### config.mk
export PLATFORM = asap7
export DESIGN_NAME = sat_scale_ctrl
export DESIGN_NICKNAME = d
export VERILOG_FILES = /design/src/rtl/sat_scale_ctrl.sv
export SDC_FILE = /design/constraint.sdc
export NUM_CORES = 1
export LEC_CHECK = 0
export ABC_AREA = 1
export BUFFER_PORTS_ARGS = -buffer_cell BUFx2_ASAP7_75t_R
export CAP_MARGIN = 20
export CORE_UTILIZATION = 45
export CORNER = TC
export CTS_BUF_LIST = BUFx8_ASAP7_75t_R
export DETAILED_ROUTE_END_ITERATION = 7
export PLACE_DENSITY = 0.68
export SLEW_MARGIN = 20
export SYNTH_ARGS = -nofsm -noshare
export SYNTH_HDL_FRONTEND = slang
export SYNTH_SLANG_ARGS = --single-unit
### constraint.sdc
# times in ps, capacitances in fF
create_clock -name clk -period 2110 [get_ports clk]
set_input_delay 211 -clock clk [delete_from_list [all_inputs] [get_ports clk]]
set_output_delay 211 -clock clk [all_outputs]
set_load 10 [all_outputs]
### src/rtl/sat_scale_ctrl.sv
// Shift-and-saturate stage between FFT butterfly passes, with per-frame
// saturation counting and block-floating-point shift selection.
module sat_scale_ctrl #(
    parameter int WIDTH         = 13,
    parameter int SAT_WIDTH     = 12,
    parameter int LANES         = 16,
    parameter int BLK_PER_FRAME = 32,
    parameter int MAX_SHIFT     = 3,
    parameter int SAT_THR       = 4
) (
    input  logic                         clk,
    input  logic                         rst,
    input  logic                         in_valid,
    output logic                         in_ready,
    input  logic [LANES*WIDTH-1:0]       din,
    output logic                         out_valid,
    input  logic                         out_ready,
    output logic [LANES*SAT_WIDTH-1:0]   dout,
    output logic                         out_last,
    input  logic                         auto_scale,
    input  logic [1:0]                   shift_cfg,
    output logic [1:0]                   cur_shift,
    output logic                         frame_done,
    output logic [15:0]                  frame_sat_cnt
);

    localparam int CNT_W = $clog2(BLK_PER_FRAME + 1);
    localparam int LCW   = $clog2(LANES + 1);

    localparam logic [1:0] S_IDLE   = 2'd0;
    localparam logic [1:0] S_FRAME  = 2'd1;
    localparam logic [1:0] S_UPDATE = 2'd2;

    localparam int SAT_MAX_I  = 2 ** (SAT_WIDTH - 1) - 1;
    localparam int SAT_MIN_I  = -(2 ** (SAT_WIDTH - 1));
    localparam int HEAD_POS_I = 2 ** (SAT_WIDTH - 2);
    localparam int HEAD_NEG_I = -(2 ** (SAT_WIDTH - 2));

    localparam logic signed [WIDTH-1:0] SAT_MAX  = WIDTH'(SAT_MAX_I);
    localparam logic signed [WIDTH-1:0] SAT_MIN  = WIDTH'(SAT_MIN_I);
    localparam logic signed [WIDTH-1:0] HEAD_POS = WIDTH'(HEAD_POS_I);
    localparam logic signed [WIDTH-1:0] HEAD_NEG = WIDTH'(HEAD_NEG_I);
    localparam logic [1:0]              MAX_SH   = 2'(MAX_SHIFT);

    logic [1:0]                 state_q, state_d;
    logic [CNT_W-1:0]           blk_cnt_q, blk_cnt_d;
    logic [1:0]                 cur_shift_q, cur_shift_d;
    logic [15:0]                acc_q, acc_d;
    logic                       headroom_q, headroom_d;
    logic [15:0]                frame_sat_cnt_q, frame_sat_cnt_d;
    logic                       out_valid_q, out_valid_d;
    logic                       out_last_q, out_last_d;
    logic [LANES*SAT_WIDTH-1:0] dout_q, dout_d;

    logic                       accept;
    logic                       is_last;
    logic [1:0]                 cfg_shift;
    logic [1:0]                 beat_shift;
    logic signed [WIDTH-1:0]    lane_s [LANES];
    logic [LANES*SAT_WIDTH-1:0] lane_dout;
    logic [LCW-1:0]             sat_lanes;
    logic                       headroom_hit;
    logic [16:0]                acc_sum;
    logic [15:0]                acc_add;

    always_comb begin
        in_ready  = !rst && (state_q != S_UPDATE) && (!out_valid_q || out_ready);
        accept    = in_valid && in_ready;
        is_last   = (blk_cnt_q == CNT_W'(BLK_PER_FRAME - 1));
        cfg_shift = (shift_cfg > MAX_SH) ? MAX_SH : shift_cfg;
        // The first beat of a fixed-shift frame already uses the newly sampled value.
        beat_shift = (state_q == S_IDLE && !auto_scale) ? cfg_shift : cur_shift_q;
    end

    always_comb begin
        lane_dout    = '0;
        sat_lanes    = '0;
        headroom_hit = 1'b0;
        for (int i = 0; i < LANES; i++) begin
            lane_s[i] = $signed(din[i*WIDTH +: WIDTH]) >>> beat_shift;
            if (lane_s[i] >= SAT_MAX) begin
                lane_dout[i*SAT_WIDTH +: SAT_WIDTH] = SAT_MAX[SAT_WIDTH-1:0];
            end else if (lane_s[i] <= SAT_MIN) begin
                lane_dout[i*SAT_WIDTH +: SAT_WIDTH] = SAT_MIN[SAT_WIDTH-1:0];
            end else begin
                lane_dout[i*SAT_WIDTH +: SAT_WIDTH] = lane_s[i][SAT_WIDTH-1:0];
            end
            // Lanes sitting exactly on a rail lost nothing, so they are not counted.
            if (lane_s[i] > SAT_MAX || lane_s[i] < SAT_MIN) begin
                sat_lanes = sat_lanes + LCW'(1);
            end
            if (lane_s[i] >= HEAD_POS || lane_s[i] < HEAD_NEG) begin
                headroom_hit = 1'b1;
            end
        end
        acc_sum = {1'b0, acc_q} + 17'(sat_lanes);
        acc_add = acc_sum[16] ? 16'hFFFF : acc_sum[15:0];
    end

    always_comb begin
        state_d         = state_q;
        blk_cnt_d       = blk_cnt_q;
        cur_shift_d     = cur_shift_q;
        acc_d           = acc_q;
        headroom_d      = headroom_q;
        frame_sat_cnt_d = frame_sat_cnt_q;
        out_valid_d     = out_valid_q;
        out_last_d      = out_last_q;
        dout_d          = dout_q;

        if (accept) begin
            out_valid_d = 1'b1;
            out_last_d  = is_last;
            dout_d      = lane_dout;
        end else if (out_ready) begin
            out_valid_d = 1'b0;
            out_last_d  = 1'b0;
        end

        case (state_q)
            S_IDLE, S_FRAME: begin
                if (accept) begin
                    if (state_q == S_IDLE && !auto_scale) begin
                        cur_shift_d = cfg_shift;
                    end
                    blk_cnt_d  = blk_cnt_q + CNT_W'(1);
                    acc_d      = acc_add;
                    headroom_d = headroom_q && !headroom_hit;
                    state_d    = is_last ? S_UPDATE : S_FRAME;
                end
            end
            S_UPDATE: begin
                frame_sat_cnt_d = acc_q;
                if (auto_scale) begin
                    if (acc_q > 16'(SAT_THR)) begin
                        cur_shift_d = (cur_shift_q >= MAX_SH) ? MAX_SH : cur_shift_q + 2'd1;
                    end else if (acc_q == 16'd0 && headroom_q) begin
                        cur_shift_d = (cur_shift_q == 2'd0) ? 2'd0 : cur_shift_q - 2'd1;
                    end
                end
                acc_d      = '0;
                headroom_d = 1'b1;
                blk_cnt_d  = '0;
                state_d    = S_IDLE;
            end
            default: state_d = S_IDLE;
        endcase
    end

    always_ff @(posedge clk) begin
        if (rst) begin
            state_q         <= S_IDLE;
            blk_cnt_q       <= '0;
            cur_shift_q     <= '0;
            acc_q           <= '0;
            headroom_q      <= 1'b1;
            frame_sat_cnt_q <= '0;
            out_valid_q     <= 1'b0;
            out_last_q      <= 1'b0;
            dout_q          <= '0;
        end else begin
            state_q         <= state_d;
            blk_cnt_q       <= blk_cnt_d;
            cur_shift_q     <= cur_shift_d;
            acc_q           <= acc_d;
            headroom_q      <= headroom_d;
            frame_sat_cnt_q <= frame_sat_cnt_d;
            out_valid_q     <= out_valid_d;
            out_last_q      <= out_last_d;
            dout_q          <= dout_d;
        end
    end

    assign out_valid     = out_valid_q;
    assign out_last      = out_last_q;
    assign dout          = dout_q;
    assign cur_shift     = cur_shift_q;
    assign frame_done    = (state_q == S_UPDATE);
    assign frame_sat_cnt = frame_sat_cnt_q;

endmodule
### asap7_excerpts/config.mk
# Excerpt of asap7/config.mk
# The design's config.mk overrides what is set with ?=.
export DONT_USE_CELLS          = *x1p*_ASAP7* *xp*_ASAP7*
export DONT_USE_CELLS          += SDF* ICG*
export PLACE_DENSITY ?= 0.60
export MIN_ROUTING_LAYER       ?= M2
export MIN_CLK_ROUTING_LAYER   ?= M4
export MAX_ROUTING_LAYER       ?= M7
### asap7_excerpts/tech.lef
# Excerpt of asap7/lef/asap7_tech_1x_201209.lef
LAYER M1
  TYPE ROUTING ;
  DIRECTION VERTICAL ;
  PITCH 0.036 ;
  WIDTH 0.018 ;
END M1
LAYER M2
  TYPE ROUTING ;
  DIRECTION HORIZONTAL ;
  WIDTH 0.018 ;
  PITCH 0.045 0.036 ;
END M2
LAYER M3
  TYPE ROUTING ;
  DIRECTION VERTICAL ;
  PITCH 0.036 ;
  WIDTH 0.018 ;
END M3
LAYER M4
  TYPE ROUTING ;
  DIRECTION HORIZONTAL ;
  PITCH 0.048 ;
  WIDTH 0.024 ;
END M4
LAYER M5
  TYPE ROUTING ;
  DIRECTION VERTICAL ;
  PITCH 0.048 ;
  WIDTH 0.024 ;
END M5
LAYER M6
  TYPE ROUTING ;
  DIRECTION HORIZONTAL ;
  PITCH 0.064 ;
  WIDTH 0.032 ;
END M6
LAYER M7
  TYPE ROUTING ;
  DIRECTION VERTICAL ;
  PITCH 0.064 ;
  WIDTH 0.032 ;
  TYPE ROUTING ;
  DIRECTION VERTICAL ;
END M7
# Excerpt of asap7/lef/asap7sc7p5t_28_R_1x_220121a.lef
SITE asap7sc7p5t
  CLASS CORE ;
  SIZE 0.054 BY 0.270 ;
END asap7sc7p5t
### asap7_excerpts/setRC.tcl
# Excerpt of asap7/setRC.tcl
# Resistance in kohm and capacitance in fF, per um of wire. Final timing uses extracted values instead.
set_layer_rc -layer M2 -resistance 4.62311E-02 -capacitance 1.84542E-01
set_layer_rc -layer M3 -resistance 3.63251E-02 -capacitance 1.53955E-01
set_layer_rc -layer M4 -resistance 2.03083E-02 -capacitance 1.89434E-01
set_layer_rc -layer M5 -resistance 1.93005E-02 -capacitance 1.71593E-01
set_layer_rc -layer M6 -resistance 1.18619E-02 -capacitance 1.76146E-01
set_layer_rc -layer M7 -resistance 1.25311E-02 -capacitance 1.47030E-01
set_wire_rc -signal -resistance 3.23151E-02 -capacitance 1.73323E-01
set_wire_rc -clock -resistance 5.13971E-02 -capacitance 1.44549E-01
### asap7_excerpts/cells.lib
/* Excerpt of the cell library that the flow read, with its values unchanged. Cells: for some kinds
   of gate, the type with the most instances after synthesis (run 1). Some cells of the worst setup
   path after synthesis (run 1) are included. Delay tables are given for some arcs of that path, cut
   to the rows and columns near its slews and loads. Of an arc's conditions, only those that set its
   delay on the path are kept. Units and nominal conditions, the same in each file, are given once.
   Other cells, attributes and tables are omitted. */
/* asap7/lib/NLDM/asap7sc7p5t_AO_RVT_TT_nldm_211120.lib.gz */
library (asap7sc7p5t_AO_RVT_TT_nldm_211120) {
  delay_model : table_lookup;
  capacitive_load_unit (1,ff);
  leakage_power_unit : "1pW";
  time_unit : "1ps";
  voltage_unit : "1V";
  nom_temperature : 25;
  nom_voltage : 0.7;
  operating_conditions (PVT_0P7V_25C) {
    process : 1;
    temperature : 25;
    voltage : 0.7;
  }
  lu_table_template (delay_template_7x7_x1) {
    variable_1 : input_net_transition;
    variable_2 : total_output_net_capacitance;
  }
  cell (AO21x1_ASAP7_75t_R) {
    area : 0.08748;
    leakage_power () {
      value : 121.333;
    }
    pin (Y) {
      direction : output;
      function : "(A1 * A2) + (B)";
      timing () {
        related_pin : "B";
        timing_sense : positive_unate;
        timing_type : combinational;
        when : "(!A1 * A2)";
        cell_fall (delay_template_7x7_x1) {
          index_1 ("5, 10, 20, 40");
          index_2 ("1.44, 2.88, 5.76");
          values ( \
            "23.8612, 29.1279, 38.7999", \
            "25.1099, 30.3734, 40.0511", \
            "27.6486, 32.9208, 42.6057", \
            "32.0751, 37.433, 47.1668" \
          );
        }
      }
    }
    pin (A1) {
      direction : input;
      capacitance : 0.556025;
      rise_capacitance : 0.556025;
      fall_capacitance : 0.547479;
    }
    pin (A2) {
      direction : input;
      capacitance : 0.57002;
      rise_capacitance : 0.57002;
      fall_capacitance : 0.56961;
    }
    pin (B) {
      direction : input;
      capacitance : 0.570737;
      rise_capacitance : 0.56451;
      fall_capacitance : 0.570737;
    }
  }
}
/* asap7/lib/NLDM/asap7sc7p5t_INVBUF_RVT_TT_nldm_220122.lib.gz */
library (asap7sc7p5t_INVBUF_RVT_TT_nldm_211120) {
  lu_table_template (delay_template_7x7_x1) {
    variable_1 : input_net_transition;
    variable_2 : total_output_net_capacitance;
  }
  cell (BUFx3_ASAP7_75t_R) {
    area : 0.08748;
    pin (Y) {
      direction : output;
      function : "A";
      timing () {
        related_pin : "A";
        timing_sense : positive_unate;
        timing_type : combinational;
        cell_rise (delay_template_7x7_x1) {
          index_1 ("5, 10, 20");
          index_2 ("5.76, 11.52");
          values ( \
            "21.9643, 29.8402", \
            "23.7218, 31.6066", \
            "26.961, 34.7612" \
          );
        }
      }
    }
    pin (A) {
      direction : input;
      capacitance : 0.62959;
      rise_capacitance : 0.62959;
      fall_capacitance : 0.629566;
    }
  }
  cell (INVx1_ASAP7_75t_R) {
    area : 0.04374;
    leakage_power () {
      value : 51.1588;
    }
    pin (Y) {
      direction : output;
      function : "!A";
    }
    pin (A) {
      direction : input;
      capacitance : 0.619928;
      rise_capacitance : 0.619928;
      fall_capacitance : 0.619647;
    }
  }
}
/* asap7/lib/NLDM/asap7sc7p5t_OA_RVT_TT_nldm_211120.lib.gz */
library (asap7sc7p5t_OA_RVT_TT_nldm_211120) {
  lu_table_template (delay_template_7x7_x1) {
    variable_1 : input_net_transition;
    variable_2 : total_output_net_capacitance;
  }
  cell (OAI21x1_ASAP7_75t_R) {
    area : 0.11664;
    pin (Y) {
      direction : output;
      function : "(!A1 * !A2) + (!B)";
      timing () {
        related_pin : "B";
        timing_sense : negative_unate;
        timing_type : combinational;
        when : "(!A1 * A2)";
        cell_rise (delay_template_7x7_x1) {
          index_1 ("20, 40, 80");
          index_2 ("5.76, 11.52");
          values ( \
            "21.7398, 33.3176", \
            "29.0774, 40.9278", \
            "39.7426, 55.1024" \
          );
        }
      }
    }
    pin (A1) {
      direction : input;
      capacitance : 1.1124;
      rise_capacitance : 1.1124;
      fall_capacitance : 1.09705;
    }
    pin (A2) {
      direction : input;
      capacitance : 0.952497;
      rise_capacitance : 0.952497;
      fall_capacitance : 0.952422;
    }
    pin (B) {
      direction : input;
      capacitance : 1.25069;
      rise_capacitance : 1.24855;
      fall_capacitance : 1.25069;
    }
  }
}
/* asap7/lib/NLDM/asap7sc7p5t_SEQ_RVT_TT_nldm_220123.lib */
library (asap7sc7p5t_SEQ_RVT_TT_nldm_220123) {
  cell (DFFHQNx1_ASAP7_75t_R) {
    area : 0.2916;
    leakage_power () {
      value : 229.737;
    }
    pin (QN) {
      direction : output;
      function : "IQN";
    }
    pin (CLK) {
      direction : input;
      capacitance : 0.474736;
      rise_capacitance : 0.474467;
      fall_capacitance : 0.474736;
    }
    pin (D) {
      direction : input;
      capacitance : 0.558822;
      rise_capacitance : 0.558822;
      fall_capacitance : 0.555706;
    }
    ff (IQN,IQNN) {
      clocked_on : "CLK";
      next_state : "!D";
    }
  }
}
/* asap7/lib/NLDM/asap7sc7p5t_SIMPLE_RVT_TT_nldm_211120.lib.gz */
library (asap7sc7p5t_SIMPLE_RVT_TT_nldm_211120) {
  lu_table_template (delay_template_7x7_x1) {
    variable_1 : input_net_transition;
    variable_2 : total_output_net_capacitance;
  }
  cell (AND3x1_ASAP7_75t_R) {
    area : 0.08748;
    pin (Y) {
      direction : output;
      function : "(A * B * C)";
      timing () {
        related_pin : "A";
        timing_sense : positive_unate;
        timing_type : combinational;
        cell_fall (delay_template_7x7_x1) {
          index_1 ("20, 40");
          index_2 ("0.72, 1.44");
          values ( \
            "18.9512, 21.6271", \
            "23.537, 26.3348" \
          );
        }
      }
    }
    pin (A) {
      direction : input;
      capacitance : 0.589755;
      rise_capacitance : 0.589102;
      fall_capacitance : 0.589755;
    }
    pin (B) {
      direction : input;
      capacitance : 0.553015;
      rise_capacitance : 0.553015;
      fall_capacitance : 0.541101;
    }
    pin (C) {
      direction : input;
      capacitance : 0.55229;
      rise_capacitance : 0.55229;
      fall_capacitance : 0.539277;
    }
  }
  cell (FAx1_ASAP7_75t_R) {
    area : 0.20412;
    pin (CON) {
      direction : output;
      function : "(!A * !B) + (!A * !CI) + (!B * !CI)";
      timing () {
        related_pin : "B";
        timing_sense : negative_unate;
        timing_type : combinational;
        when : "(!A * CI)";
        cell_rise (delay_template_7x7_x1) {
          index_1 ("20, 40");
          index_2 ("0.72, 1.44, 2.88, 5.76");
          values ( \
            "25.1712, 31.0582, 42.4856, 65.0766", \
            "31.3969, 37.3889, 48.8179, 71.462" \
          );
        }
      }
    }
    pin (SN) {
      direction : output;
      function : "(A * B * !CI) + (A * !B * CI) + (!A * B * CI) + (!A * !B * !CI)";
    }
    pin (A) {
      direction : input;
      capacitance : 1.82696;
      rise_capacitance : 1.82329;
      fall_capacitance : 1.82696;
    }
    pin (B) {
      direction : input;
      capacitance : 1.99671;
      rise_capacitance : 1.99586;
      fall_capacitance : 1.99671;
    }
    pin (CI) {
      direction : input;
      capacitance : 1.49446;
      rise_capacitance : 1.4923;
      fall_capacitance : 1.49446;
    }
  }
  cell (NAND2x1_ASAP7_75t_R) {
    area : 0.08748;
    leakage_power () {
      value : 91.2355;
    }
    pin (Y) {
      direction : output;
      function : "(!A) + (!B)";
    }
    pin (A) {
      direction : input;
      capacitance : 0.990183;
      rise_capacitance : 0.990183;
      fall_capacitance : 0.953971;
    }
    pin (B) {
      direction : input;
      capacitance : 0.990331;
      rise_capacitance : 0.988843;
      fall_capacitance : 0.990331;
    }
  }
  cell (NAND3x1_ASAP7_75t_R) {
    area : 0.16038;
    pin (Y) {
      direction : output;
      function : "(!A) + (!B) + (!C)";
      timing () {
        related_pin : "C";
        timing_sense : negative_unate;
        timing_type : combinational;
        cell_rise (delay_template_7x7_x1) {
          index_1 ("10, 20, 40");
          index_2 ("1.44, 2.88, 5.76");
          values ( \
            "19.0814, 24.9986, 36.5961", \
            "22.6392, 28.6298, 40.2917", \
            "30.1082, 36.1532, 47.869" \
          );
        }
      }
    }
    pin (A) {
      direction : input;
      capacitance : 1.29358;
      rise_capacitance : 1.29249;
      fall_capacitance : 1.29358;
    }
    pin (B) {
      direction : input;
      capacitance : 1.26033;
      rise_capacitance : 1.26033;
      fall_capacitance : 1.20717;
    }
    pin (C) {
      direction : input;
      capacitance : 1.208;
      rise_capacitance : 1.208;
      fall_capacitance : 1.14982;
    }
  }
}
* Use of the excerpt's cells after synthesis (run 1)
** Cells by type
- INVx1 :: number 428, area 18.721 um^2
- AO21x1 :: number 317, area 27.731 um^2
- DFFHQNx1 :: number 237, area 69.109 um^2
- NAND2x1 :: number 230, area 20.120 um^2
- OAI21x1 :: number 48, area 5.599 um^2
- AND3x1 :: number 30, area 2.624 um^2
- FAx1 :: number 12, area 2.449 um^2
- NAND3x1 :: number 9, area 1.443 um^2
- BUFx3 :: number 4, area 0.350 um^2
- other types (30) :: number 1153, area 131.103 um^2
- total :: number 2468, area 279.251 um^2

* Cell delays on the worst setup path before layout (run 1)
OpenSTA, ideal clock, no wires.
** Start of the path
- Kind :: input to register
- Input arrival :: 211.0 ps
** Arcs
- BUFx3 :: timing arc A -> Y, edge in and out rise -> rise, slew at the input 0.0 ps, fanout 6, output load 6.23 fF, cell delay 20.9 ps, arrival at the output 231.9 ps
- INVx2 :: timing arc A -> Y, edge in and out rise -> fall, slew at the input 22.3 ps, fanout 4, output load 4.29 fF, cell delay 16.1 ps, arrival at the output 248.0 ps
- AOI21x1 :: timing arc A1 -> Y, edge in and out fall -> rise, slew at the input 18.8 ps, fanout 6, output load 6.00 fF, cell delay 34.2 ps, arrival at the output 282.2 ps
- NOR2x1 :: timing arc A -> Y, edge in and out rise -> fall, slew at the input 63.3 ps, fanout 4, output load 3.20 fF, cell delay 35.0 ps, arrival at the output 317.2 ps
- BUFx3 :: timing arc A -> Y, edge in and out fall -> fall, slew at the input 38.1 ps, fanout 10, output load 5.45 fF, cell delay 33.4 ps, arrival at the output 350.6 ps
- BUFx2 :: timing arc A -> Y, edge in and out fall -> fall, slew at the input 17.5 ps, fanout 10, output load 6.77 fF, cell delay 32.9 ps, arrival at the output 383.5 ps
- BUFx2 :: timing arc A -> Y, edge in and out fall -> fall, slew at the input 27.0 ps, fanout 10, output load 8.15 fF, cell delay 38.4 ps, arrival at the output 421.9 ps
- BUFx2 :: timing arc A -> Y, edge in and out fall -> fall, slew at the input 31.7 ps, fanout 10, output load 6.07 fF, cell delay 36.4 ps, arrival at the output 458.3 ps
- AO21x1 :: timing arc A2 -> Y, edge in and out fall -> fall, slew at the input 25.0 ps, fanout 4, output load 3.19 fF, cell delay 33.9 ps, arrival at the output 492.2 ps
- AND3x1 :: timing arc A -> Y, edge in and out fall -> fall, slew at the input 25.7 ps, fanout 2, output load 1.19 fF, cell delay 22.0 ps, arrival at the output 514.3 ps
- AO21x1 :: timing arc B -> Y, edge in and out fall -> fall, slew at the input 11.7 ps, fanout 2, output load 1.52 fF, cell delay 25.8 ps, arrival at the output 540.1 ps
- XOR2x2 :: timing arc A -> Y, edge in and out fall -> fall, slew at the input 15.0 ps, fanout 1, output load 0.92 fF, cell delay 27.9 ps, arrival at the output 568.0 ps
- [14 not listed]
- NAND3x1 :: timing arc C -> Y, edge in and out fall -> rise, slew at the input 10.4 ps, fanout 4, output load 4.25 fF, cell delay 30.7 ps, arrival at the output 1248.1 ps
- INVx1 :: timing arc A -> Y, edge in and out rise -> fall, slew at the input 50.0 ps, fanout 4, output load 4.75 fF, cell delay 34.1 ps, arrival at the output 1282.1 ps
- OAI21x1 :: timing arc B -> Y, edge in and out fall -> rise, slew at the input 41.2 ps, fanout 6, output load 6.39 fF, cell delay 30.7 ps, arrival at the output 1312.8 ps
- NAND2x1 :: timing arc A -> Y, edge in and out rise -> fall, slew at the input 62.9 ps, fanout 1, output load 2.00 fF, cell delay 21.0 ps, arrival at the output 1333.9 ps
- FAx1 :: timing arc B -> CON, edge in and out fall -> rise, slew at the input 22.7 ps, fanout 2, output load 1.88 fF, cell delay 35.4 ps, arrival at the output 1369.3 ps
- INVx1 :: timing arc A -> Y, edge in and out rise -> fall, slew at the input 57.0 ps, fanout 2, output load 2.50 fF, cell delay 26.1 ps, arrival at the output 1395.4 ps
- FAx1 :: timing arc CI -> CON, edge in and out fall -> rise, slew at the input 29.4 ps, fanout 2, output load 2.11 fF, cell delay 37.4 ps, arrival at the output 1432.8 ps
- FAx1 :: timing arc CI -> CON, edge in and out rise -> fall, slew at the input 59.9 ps, fanout 2, output load 1.30 fF, cell delay 33.1 ps, arrival at the output 1465.9 ps
- OR5x1 :: timing arc D -> Y, edge in and out fall -> fall, slew at the input 39.8 ps, fanout 1, output load 0.92 fF, cell delay 52.6 ps, arrival at the output 1518.5 ps
- XOR2x2 :: timing arc A -> Y, edge in and out fall -> fall, slew at the input 17.7 ps, fanout 1, output load 0.57 fF, cell delay 27.9 ps, arrival at the output 1546.4 ps
- AO21x1 :: timing arc A2 -> Y, edge in and out fall -> fall, slew at the input 9.3 ps, fanout 1, output load 0.96 fF, cell delay 21.1 ps, arrival at the output 1567.5 ps
- AOI21x1 :: timing arc A2 -> Y, edge in and out fall -> rise, slew at the input 12.2 ps, fanout 1, output load 0.56 fF, cell delay 11.5 ps, arrival at the output 1579.0 ps
** End of the path
- Arrival :: 1579.0 ps
- Required time :: 2088.5 ps
- Path slack :: 509.5 ps

==> results of run 1 <==
layout make-up:
type / instances / area [um^2]
Inverter: 437 / 19.32
Timing Repair Buffer: 446 / 33.90
Sequential cell: 237 / 69.11
Fill cell: 3243 / 297.0
Clock buffer: 44 / 7.698
Clock inverter: 9 / 0.4666
Multi-Input combinational cell: 1614 / 177.6
Tap cell: 182 / 5.307
logic make-up after synthesis:
group / after synthesis / synth area share [%]
flip-flops: 237 / 24.75
XOR/XNOR: 20 / 1.154
AO/OA/AOI/OAI: 816 / 35.84
buffers and inverters: 617 / 11.67
AND/OR/NAND/NOR: 763 / 25.57
adder cells (fa/ha/maj): 15 / 1.018
cell usage in the layout, fill, tap and decap left out, types with 12 or more instances in the layout:
| cell type | instances |
|---|---|
| BUFx2 | 427 |
| AOI21x1 | 102 |
| OA21x2 | 143 |
| XOR2x2 | 17 |
| AND3x1 | 30 |
| AO21x1 | 317 |
| OAI21x1 | 48 |
| AND4x1 | 32 |
| OR4x1 | 27 |
| OR3x1 | 16 |
| BUFx8 | 44 |
| NOR2x1 | 183 |
| AND2x2 | 166 |
| INVx1 | 432 |
| OR5x1 | 19 |
| FAx1 | 12 |
| NAND2x1 | 230 |
| AND5x1 | 28 |
| DFFHQNx1 | 237 |
| AOI221x1 | 178 |
power groups by stage:
stage | Combinational [mW] | Clock, mW | Sequential (mW)
final | 0.318 | 0.122 | 0.154
after global routing | 0.330 | 0.127 | 0.154
after CTS | 0.316 | 0.122 | 0.154
after detailed placement | 0.316 | 0 | 0.158
after global placement | 0.311 | 0 | 0.158
after floorplan | 0.276 | 0 | 0.156
through the flow:
| step | utilization, % | setup slack, ps | hold slack [ps] | std cells | area (um^2) |
|---|---|---|---|---|---|
| floorplan | - | 509.5 | 50.46 | 2468 | 279.3 |
| global placement | 49.89 | 382.1 | 52.77 | 2913 | 304.5 |
| detailed placement | 49.89 | 334.4 | 52.73 | 2913 | 304.5 |
| CTS | 51.22 | 422.3 | 52.87 | 2966 | 312.6 |
| global route | 51.34 | 441.3 | 54.28 | 2969 | 313.4 |
| finish | 51.34 | 500.9 | 52.53 | 2969 | 313.4 |
metal layers:
metal	track usage, %	vias up	wire length, um
M4	5.004	313	1004
M3	23.14	1645	3440
M2	29.06	12338	2953
M5	3.484	8	363
M1	-	8912	-
M7	0	-	0
M6	0	0	8
worst max-delay path: cells and delay by family:
kind | cells | cell delay [ps]
AOI/OAI and AO/OA | 7 | 177
xor gates and xnor gates | 2 | 70
adders and majority gates | 7 | 576
buffers and inverters | 13 | 372
and+or+nand+nor | 8 | 229
registers in the layout (all words and copies together) (netlist names):
signal	flops
acc_q	16
blk_cnt_q	6
cur_shift	2
dout	192
frame_sat_cnt	16
headroom_q	1
out_last	1
out_valid	1
state_q	2
path summary, 6_finish.rpt:
| path | depth (start not counted) | endpoint | from |
|---|---|---|---|
| hold reg to reg | 1 | headroom_q | headroom_q |
| hold / removal | 1 | headroom_q | headroom_q |
| setup / recovery | 37 | acc_q[2] | auto_scale |
| setup reg to reg | 36 | acc_q[2] | state_q[1] |
==> results.tsv, run 1 <==
stage	metric	value	unit
worst_setup_path	endpoint_kind	register	
grt	grt_pass1_wl	11.62	mm
power_and_ir_drop	power	0.5936	mW
drt	antenna_left	0	
power_and_ir_drop	seq_power_share	25.9	%
place	dp_hpwl	6.142	mm
logic_synthesis	synth_cells	2468	
drt	dr_total_vias	23216	
power_and_ir_drop	p_leak	245.8	nW
clocking	clockBufferDepth	3	
logic_synthesis	synth_fp_nets	2695	
worst_setup_path	cp_common_cell	INVx1	
timing	tightest_slew	280.9	ps
logic_synthesis	synth_flop_cell	DFFHQNx1	
timing	rsz0062_at_grt	false	
worst_setup_path	critPathKind	input port to register	
logic_synthesis	synth_most_common_cell	INVx1	
clocking	clkTransAtPathRegs	15	ps
worst_setup_path	cp_max_fo	117	
clocking	ctsResizeCount	0	
clocking	numClockSinks	237	
timing	post-route-period-util	76.26	%
clocking	postCtsSetupBuffers	0	
worst_setup_path	cp.required	2179	ps
die	initial_core_util	45.75	%
worst_setup_path	slowest_delay	138	ps
timing	hold_viol_final	0	
power_and_ir_drop	combPwrFrac	53.6	%
power_and_ir_drop	netSwitchingFraction	44.03	%
grt	grt_pass1_vias	21154	
drt	drc	0	
timing	period_needed	1609	ps
die	pin_count	429	
logic_synthesis	ys_ff_latch	237	
clocking	clk_latency	88	ps
clocking	cts_made_buffers	31	
layout	drive_gt1_share	30.82	%
status	status	complete, no violations	
drt	drt_wl_total	7.770	mm
die	core-area	610.3	um^2
logic_synthesis	synth_top_area_share	24.75	%
die	die_area	724.1	um^2
drt	drt_iter0_markers	430	
worst_setup_path	worstPathArrival	1678	ps
clocking	htree_levels	1	
place	place.gp.congestion	0.6147	
timing	slew_headroom	12.21	%
logic_synthesis	synth_common_cells	428 x INVx1, 317 x AO21x1, 237 x DFFHQNx1	
place	io_buffers	428	
timing	setup_viol	0	
die	die_w	26.91	um
logic_synthesis	async_flop_share	0	%
logic_synthesis	synth_area_leaders	DFFHQNx1 25%, AOI221x1 13%, AO21x1 9.9%	
timing	drv_slew	0	
clocking	cts_root_buffer	BUFx8	
clocking	postCtsHoldBufs	0	
worst_setup_path	cp-start-kind	input port	
logic_synthesis	synth_area	279.3	um^2
logic_synthesis	synth_area_per_cell	0.1131	um^2
drt	viasPerCell	7.819	
worst_setup_path	r2r_slack	548	ps
grt	grt_overflow	0	
layout	syn_to_final_growth	12.21	%
logic_synthesis	ys_seq_area_share	24.75	%
die	die_y	26.91	um
timing	max_freq	621.5	MHz
drt	route.detailed.wl_per_inst	2.617	um
drt	first_pass_iters	4	
hold_path	hold_class	register to register	
power_and_ir_drop	ir_drop	0.0008726	V
flow_run	drv_cap	0	
die	core.rowCount	91	
power_and_ir_drop	p_sw	0.2613	mW
logic_synthesis	yosysTopAreaCell	DFFHQNx1	
grt	track_usage	12.37	%
power_and_ir_drop	clockPowerShare	20.5	%
power_and_ir_drop	p_int	0.3320	mW
power_and_ir_drop	p_per_area	1894	mW/mm^2
grt	grt_max_degree	118	
layout	num-nets-final	2994	
clocking	cts_tree	built	
logic_synthesis	yosysUniqueCellTypes	39	
timing	fin_skew	5.585	ps
layout	diodes	0	
logic_synthesis	yosysWarnings	1	
timing	setup_tns	0	ps
worst_setup_path	cp_slowest_cell	FAx1	
Note: power is estimated with default switching activity, not from simulation.
==> run 2, diff against run 1 <==
--- a/config.mk
+++ b/config.mk
@@ -12,7 +12,7 @@
 export CORNER = TC
 export CTS_BUF_LIST = BUFx8_ASAP7_75t_R
 export DETAILED_ROUTE_END_ITERATION = 7
-export PLACE_DENSITY = 0.68
+export PLACE_DENSITY = 0.71
 export SLEW_MARGIN = 20
 export SYNTH_ARGS = -nofsm -noshare
 export SYNTH_HDL_FRONTEND = slang
==> constraint.sdc (replaced) <==
# times in ps, capacitances in fF
create_clock -name clk -period 1430 [get_ports clk]
set_input_delay 143 -clock clk [delete_from_list [all_inputs] [get_ports clk]]
set_output_delay 143 -clock clk [all_outputs]
set_load 10 [all_outputs]
==> run 2 against run 1 <==
  * Clock skew shrank 0.27 ps
  * Count of clock-buffer cells in the layout shrank 5
  * Register-to-register slack lost 430 ps
  * Critical endpoint unchanged
  * Largest power group unchanged
==> results.tsv, run 2 (synthesized netlist as in run 1, its figures left out) <==
stage	metric	value	unit	change
timing	max_freq	763.1	MHz	
drt	wl_m3	3.624	mm	+5.3%
layout	final_common_cell	INVx1		
place	preCtsSetupSlack	-0.3185	ps	-334.8 ps
worst_setup_path	r2r-start	state_q[1]		
drt	drt_iter0_markers	478		+11%
clocking	cts_tree	built		
timing	hold_viol_final	0		unchanged
clocking	cts_made_buffers	30		-3.2%
worst_setup_path	startpoint	state_q[1]		
timing	setup_tns	0	ps	unchanged
layout	largest_reg_flops	192		unchanged
timing	setup_viol	0		unchanged
worst_setup_path	endpoint_kind	register		
worst_setup_path	crit_family	adder cells		
layout	finalNonFillerCells	2979		+0.34%
worst_setup_path	cp_slowest_cell	DFFHQNx1		
clocking	numClockSinks	237		unchanged
layout	num-nets-final	3000		+0.20%
timing	fin_skew	5.311	ps	-0.2735 ps
place	place.gp.congestion	0.6075		-1.2%
die	initial_core_util	45.75	%	unchanged
layout	final_cell_mix	428 x INVx1, 427 x BUFx2, 315 x AO21x1, 237 x DFFHQNx1, 230 x NAND2x1		
place	dpl_cell_area	305.1	um^2	+0.22%
grt	grt_overflow	0		unchanged
timing	fin_ws	119.6	ps	-381.3 ps
clocking	htree_levels	1		unchanged
flow_run	drv_cap	0		unchanged
place	placed_cells	2920		+0.24%
timing	holdWs	52.69	ps	+0.1613 ps
worst_setup_path	cp.required	1498	ps	-680 ps
timing	rsz0062_at_grt	false		
layout	fin_area	313.7	um^2	+0.10%
die	die_w	26.91	um	unchanged
worst_setup_path	cp_common_cell	FAx1		
worst_setup_path	cp-start-kind	register		
clocking	clk_latency	87	ps	about the same
hold_path	min_from	headroom_q		
clocking	cts_root_buffer	BUFx8		
timing	period_needed	1310	ps	
layout	drive_gt1_share	31.28	%	+0.46 points
grt	grt_pass1_vias	21483		+1.6%
clocking	clkTransAtPathRegs	15	ps	about the same
timing	post-route-period-util	91.64	%	
timing	slew_headroom	23.51	%	+11 points
die	die_y	26.91	um	unchanged
drt	wl_m2	2.885	mm	-2.3%
clocking	postCtsSetupBuffers	0		unchanged
worst_setup_path	path_buf_inv	11		-2
die	core-area	610.3	um^2	unchanged
hold_path	hold_class	register to register		
clocking	clockBufferDepth	3		unchanged
die	die_area	724.1	um^2	unchanged
worst_setup_path	slowest_delay	81	ps	-57 ps
drt	viasPerCell	7.852		+0.42%
layout	diodes	0		unchanged
timing	drv_slew	0		unchanged
layout	syn_to_final_growth	12.33	%	
clocking	ctsResizeCount	0		unchanged
status	status	complete, no violations		
place	io_buffers	428		unchanged
place	dp_hpwl	6.247	mm	+1.7%
drt	first_pass_iters	4		unchanged
drt	drc	0		unchanged
power_and_ir_drop	ir_drop	0.001272	V	+46%
clocking	postCtsHoldBufs	0		unchanged
power_and_ir_drop	p_leak	245.9	nW	about the same
grt	grt_max_degree	83		-30%
grt	track_usage	12.48	%	+0.10 points
power_and_ir_drop	p_per_area	2787	mW/mm^2	+47%
die	pin_count	429		unchanged
drt	drt_wl_total	7.827	mm	+0.73%
worst_setup_path	worstPathArrival	1379	ps	-299 ps
die	core.rowCount	91		unchanged
drt	route.detailed.wl_per_inst	2.627	um	+0.40%
layout	fillers	3187		-1.7%
drt	wl_m4	978	um	-2.6%
drt	antenna_left	0		unchanged
timing	tightest_slew	244.8	ps	-36.16 ps
grt	grt_pass1_wl	11.74	mm	+1.0%
drt	dr_total_vias	23391		+0.75%
worst_setup_path	cp_max_fo	66		-44%
worst_setup_path	critPathKind	register to register		
-- run 2: final timing paths --
kind,endpoint,slack (ps),cells past startpoint
min reg2reg,headroom_q,53,1
min,headroom_q,53,1
max reg2reg,acc_q[2],120,34
max,acc_q[2],120,34
-- run 2: area by class of cell --
type,instances,area (um^2),share of cell area (%)
tap,182,5.307,1.692
inverter,437,19.39,6.182
timing repair buffer,453,34.34,10.95
clock inverter,17,1.123,0.3579
sequential,237,69.11,22.03
clock buffer,39,6.823,2.175
multi-input combinational,1614,177.6,56.61
-- run 2: worst register-to-register path, delay by kind of cell, from the launching register on --
kind                       cells  stage delay (ps)
AOI/OAI and AO/OA              5              117
xor gates and xnor gates       1               33
adders and majority gates      9              426
buffers and inverters         11              335
DFF                            1               81
and+or+nand+nor                8              300
-- run 2: metrics by stage --
step           util (%)  power [mW]
2_1_floorplan         -      0.6377
3_3_place_gp      49.99      0.6945
3_5_place_dp      49.99      0.7007
4_1_cts           51.29      0.8703
5_1_grt           51.40      0.9009
6_report          51.40      0.8743
-- run 2: where the power goes --
part,internal [mW],switching (mW),leakage [nW]
combinational,0.174,0.300,182
clock,0.0954,0.0781,10.4
sequential,0.216,0.0111,53.1
total,0.485,0.389,246
-- run 2: routing by layer --
layer	track usage, %	up-vias	share of wire [%]
M4	4.454	323	12
M6	0	0	0.051
M7	0	-	0
M3	24.28	1572	46
M5	3.303	6	4.3
M1	-	8927	-
M2	28.92	12563	37
==> run 3, diff against run 2 <==
--- a/config.mk
+++ b/config.mk
@@ -13,6 +13,7 @@
 export CTS_BUF_LIST = BUFx8_ASAP7_75t_R
 export DETAILED_ROUTE_END_ITERATION = 7
 export PLACE_DENSITY = 0.71
+export REMOVE_ABC_BUFFERS = 1
 export SLEW_MARGIN = 20
 export SYNTH_ARGS = -nofsm -noshare
 export SYNTH_HDL_FRONTEND = slang
==> run 3 against run 2 <==
  * Wire length down 5.0%
  * Clock skew is 2.7 ps higher
  * Die area did not move
  * Critical path depth grew 1
  * Sequential power barely moved
  * Clock power is essentially flat
  * Via count is 1.9% lower
  * Maximum frequency down 2.7%
==> results.tsv, run 3 (synthesized netlist as in run 1, its figures left out) <==
stage	metric	value	unit	change
hold_path	min_path_cells	1		unchanged
die	die_w	26.91	um	unchanged
grt	grt_max_degree	116		+40%
status	status	complete, no violations		
clocking	htree_levels	1		unchanged
worst_setup_path	endpoint_kind	register		
clocking	clk_latency	89	ps	+2 ps
power_and_ir_drop	p_leak	245.9	nW	about the same
timing	hold_viol_final	0		unchanged
clocking	ctsResizeCount	0		unchanged
hold_path	hold_class	register to register		
worst_setup_path	r2r-start	state_q[1]		
place	place.gp.congestion	0.5945		-2.1%
place	dpl_cell_area	304.8	um^2	-0.11%
clocking	clockBufferDepth	3		unchanged
layout	largest_reg_flops	192		unchanged
timing	post-route-period-util	94.19	%	+2.6 points
drt	antenna_left	0		unchanged
worst_setup_path	cp_max_fo	40		-39%
worst_setup_path	cp.required	1498	ps	about the same
clocking	numClockSinks	237		unchanged
flow_run	drv_cap	0		unchanged
worst_setup_path	rr_worst_depth	35		+2.9%
layout	num-nets-final	3003		+0.10%
die	initial_core_util	45.75	%	unchanged
layout	final_cell_mix	431 x INVx1, 427 x BUFx2, 317 x AO21x1, 237 x DFFHQNx1, 230 x NAND2x1		
worst_setup_path	critPathKind	register to register		
timing	fin_skew	8.039	ps	+2.728 ps
drt	drc	0		unchanged
drt	viasPerCell	7.699		-1.9%
clocking	postCtsHoldBufs	0		unchanged
power_and_ir_drop	p_per_area	2780	mW/mm^2	-0.26%
power_and_ir_drop	ir_drop	0.001366	V	+7.4%
timing	slew_headroom	26.13	%	+2.6 points
layout	syn_to_final_growth	12.41	%	about the same
die	pin_count	429		unchanged
drt	drt_wl_total	7.434	mm	-5.0%
die	core-area	610.3	um^2	unchanged
clocking	clkTransAtPathRegs	16	ps	about the same
timing	rsz0062_at_grt	false		
grt	grt_overflow	0		unchanged
timing	holdWs	52.85	ps	+0.1537 ps
drt	dr_total_vias	22943		-1.9%
layout	diodes	0		unchanged
drt	route.detailed.wl_per_inst	2.495	um	-5.1%
timing	tightest_slew	236.4	ps	-8.386 ps
timing	max_freq	742.4	MHz	-2.7%
timing	period_needed	1347	ps	+36.56 ps
worst_setup_path	worstPathArrival	1415	ps	+37 ps
die	die_y	26.91	um	unchanged
timing	drv_slew	0		unchanged
worst_setup_path	r2r_slack	83	ps	-37 ps
drt	drt_iter0_markers	441		-7.7%
place	dp_hpwl	5.871	mm	-6.0%
clocking	cts_root_buffer	BUFx8		
grt	grt_pass1_wl	11.27	mm	-4.0%
clocking	cts_made_buffers	31		+3.3%
grt	grt_pass1_vias	21239		-1.1%
worst_setup_path	cp-start-kind	register		
layout	drive_gt1_share	31.13	%	-0.15 points
die	die_area	724.1	um^2	unchanged
layout	final_util	51.43	%	about the same
hold_path	min_from	headroom_q		
layout	fin_area	313.9	um^2	about the same
die	core.rowCount	91		unchanged
place	placed_cells	2920		unchanged
timing	setup_viol	0		unchanged
layout	final_common_cell	INVx1		
grt	track_usage	11.90	%	-0.58 points
worst_setup_path	cp_slowest_cell	FAx1		
place	io_buffers	428		unchanged
drt	first_pass_iters	4		unchanged
clocking	cts_tree	built		
worst_setup_path	slowest_delay	110	ps	+29 ps
worst_setup_path	startpoint	state_q[1]		
layout	finalNonFillerCells	2980		+0.034%
-- run 3: final cells by class --
| class | count | area, um^2 |
|---|---|---|
| fill | 3192 | 296.4 |
| clock inverter | 16 | 1.166 |
| inverter | 437 | 19.32 |
| timing repair buffer | 455 | 34.63 |
| multi-input combinational | 1614 | 177.6 |
| sequential | 237 | 69.11 |
| tap | 182 | 5.307 |
| clock buffer | 39 | 6.823 |
-- run 3: layer usage --
metal / wire [um] / GRT usage (%) / part of all wire, %
M7: 0 / 0 / 0
M3: 3576 / 24.08 / 48
M2: 2759 / 26.65 / 37
M4: 712 / 3.413 / 9.6
M6: 0 / 0 / 0
M5: 386 / 3.802 / 5.2
-- run 3: path summary, 6_finish.rpt --
kind                     end
hold / removal    headroom_q
setup / recovery    acc_q[2]
setup reg to reg    acc_q[2]
hold reg to reg   headroom_q
-- run 3: repair_timing --
| action | CTS | global route |
|---|---|---|
| setup buffers | 0 | 3 |
| gates cloned | 0 | 0 |
| pin swaps | 1 | 1 |
| setup endpoints to repair | 6 | 16 |
-- run 3: worst max-delay path, delay by kind of cell, from the launching register on --
kind / cells / cell delay, ps
flip-flops: 1 / 81
AND/OR/NAND/NOR: 9 / 279
buffers and inverters: 11 / 331
XOR/XNOR: 2 / 81
AO/OA/AOI/OAI: 6 / 153
adder cells (fa/ha/maj): 7 / 388
-- run 3: through the flow --
stage / power (mW) / setup TNS (ps) / setup slack, ps
after detailed placement: 0.7008 / -927.2 / -70.57
after global placement: 0.6938 / -405.4 / -37.05
after global routing: 0.9019 / 0 / 12.51
after floorplan: 0.6443 / -11232 / -604.8
after CTS: 0.8680 / 0 / 4.477
final: 0.8726 / 0 / 83.05
-- run 3: where the power goes --
group          switching (mW)  total, mW  leakage (nW)  internal [mW]
Combinational           0.300      0.475           183          0.175
Clock                  0.0763      0.171          10.2         0.0947
Sequential             0.0107      0.227          53.1          0.216
Total                   0.387      0.873           246          0.486
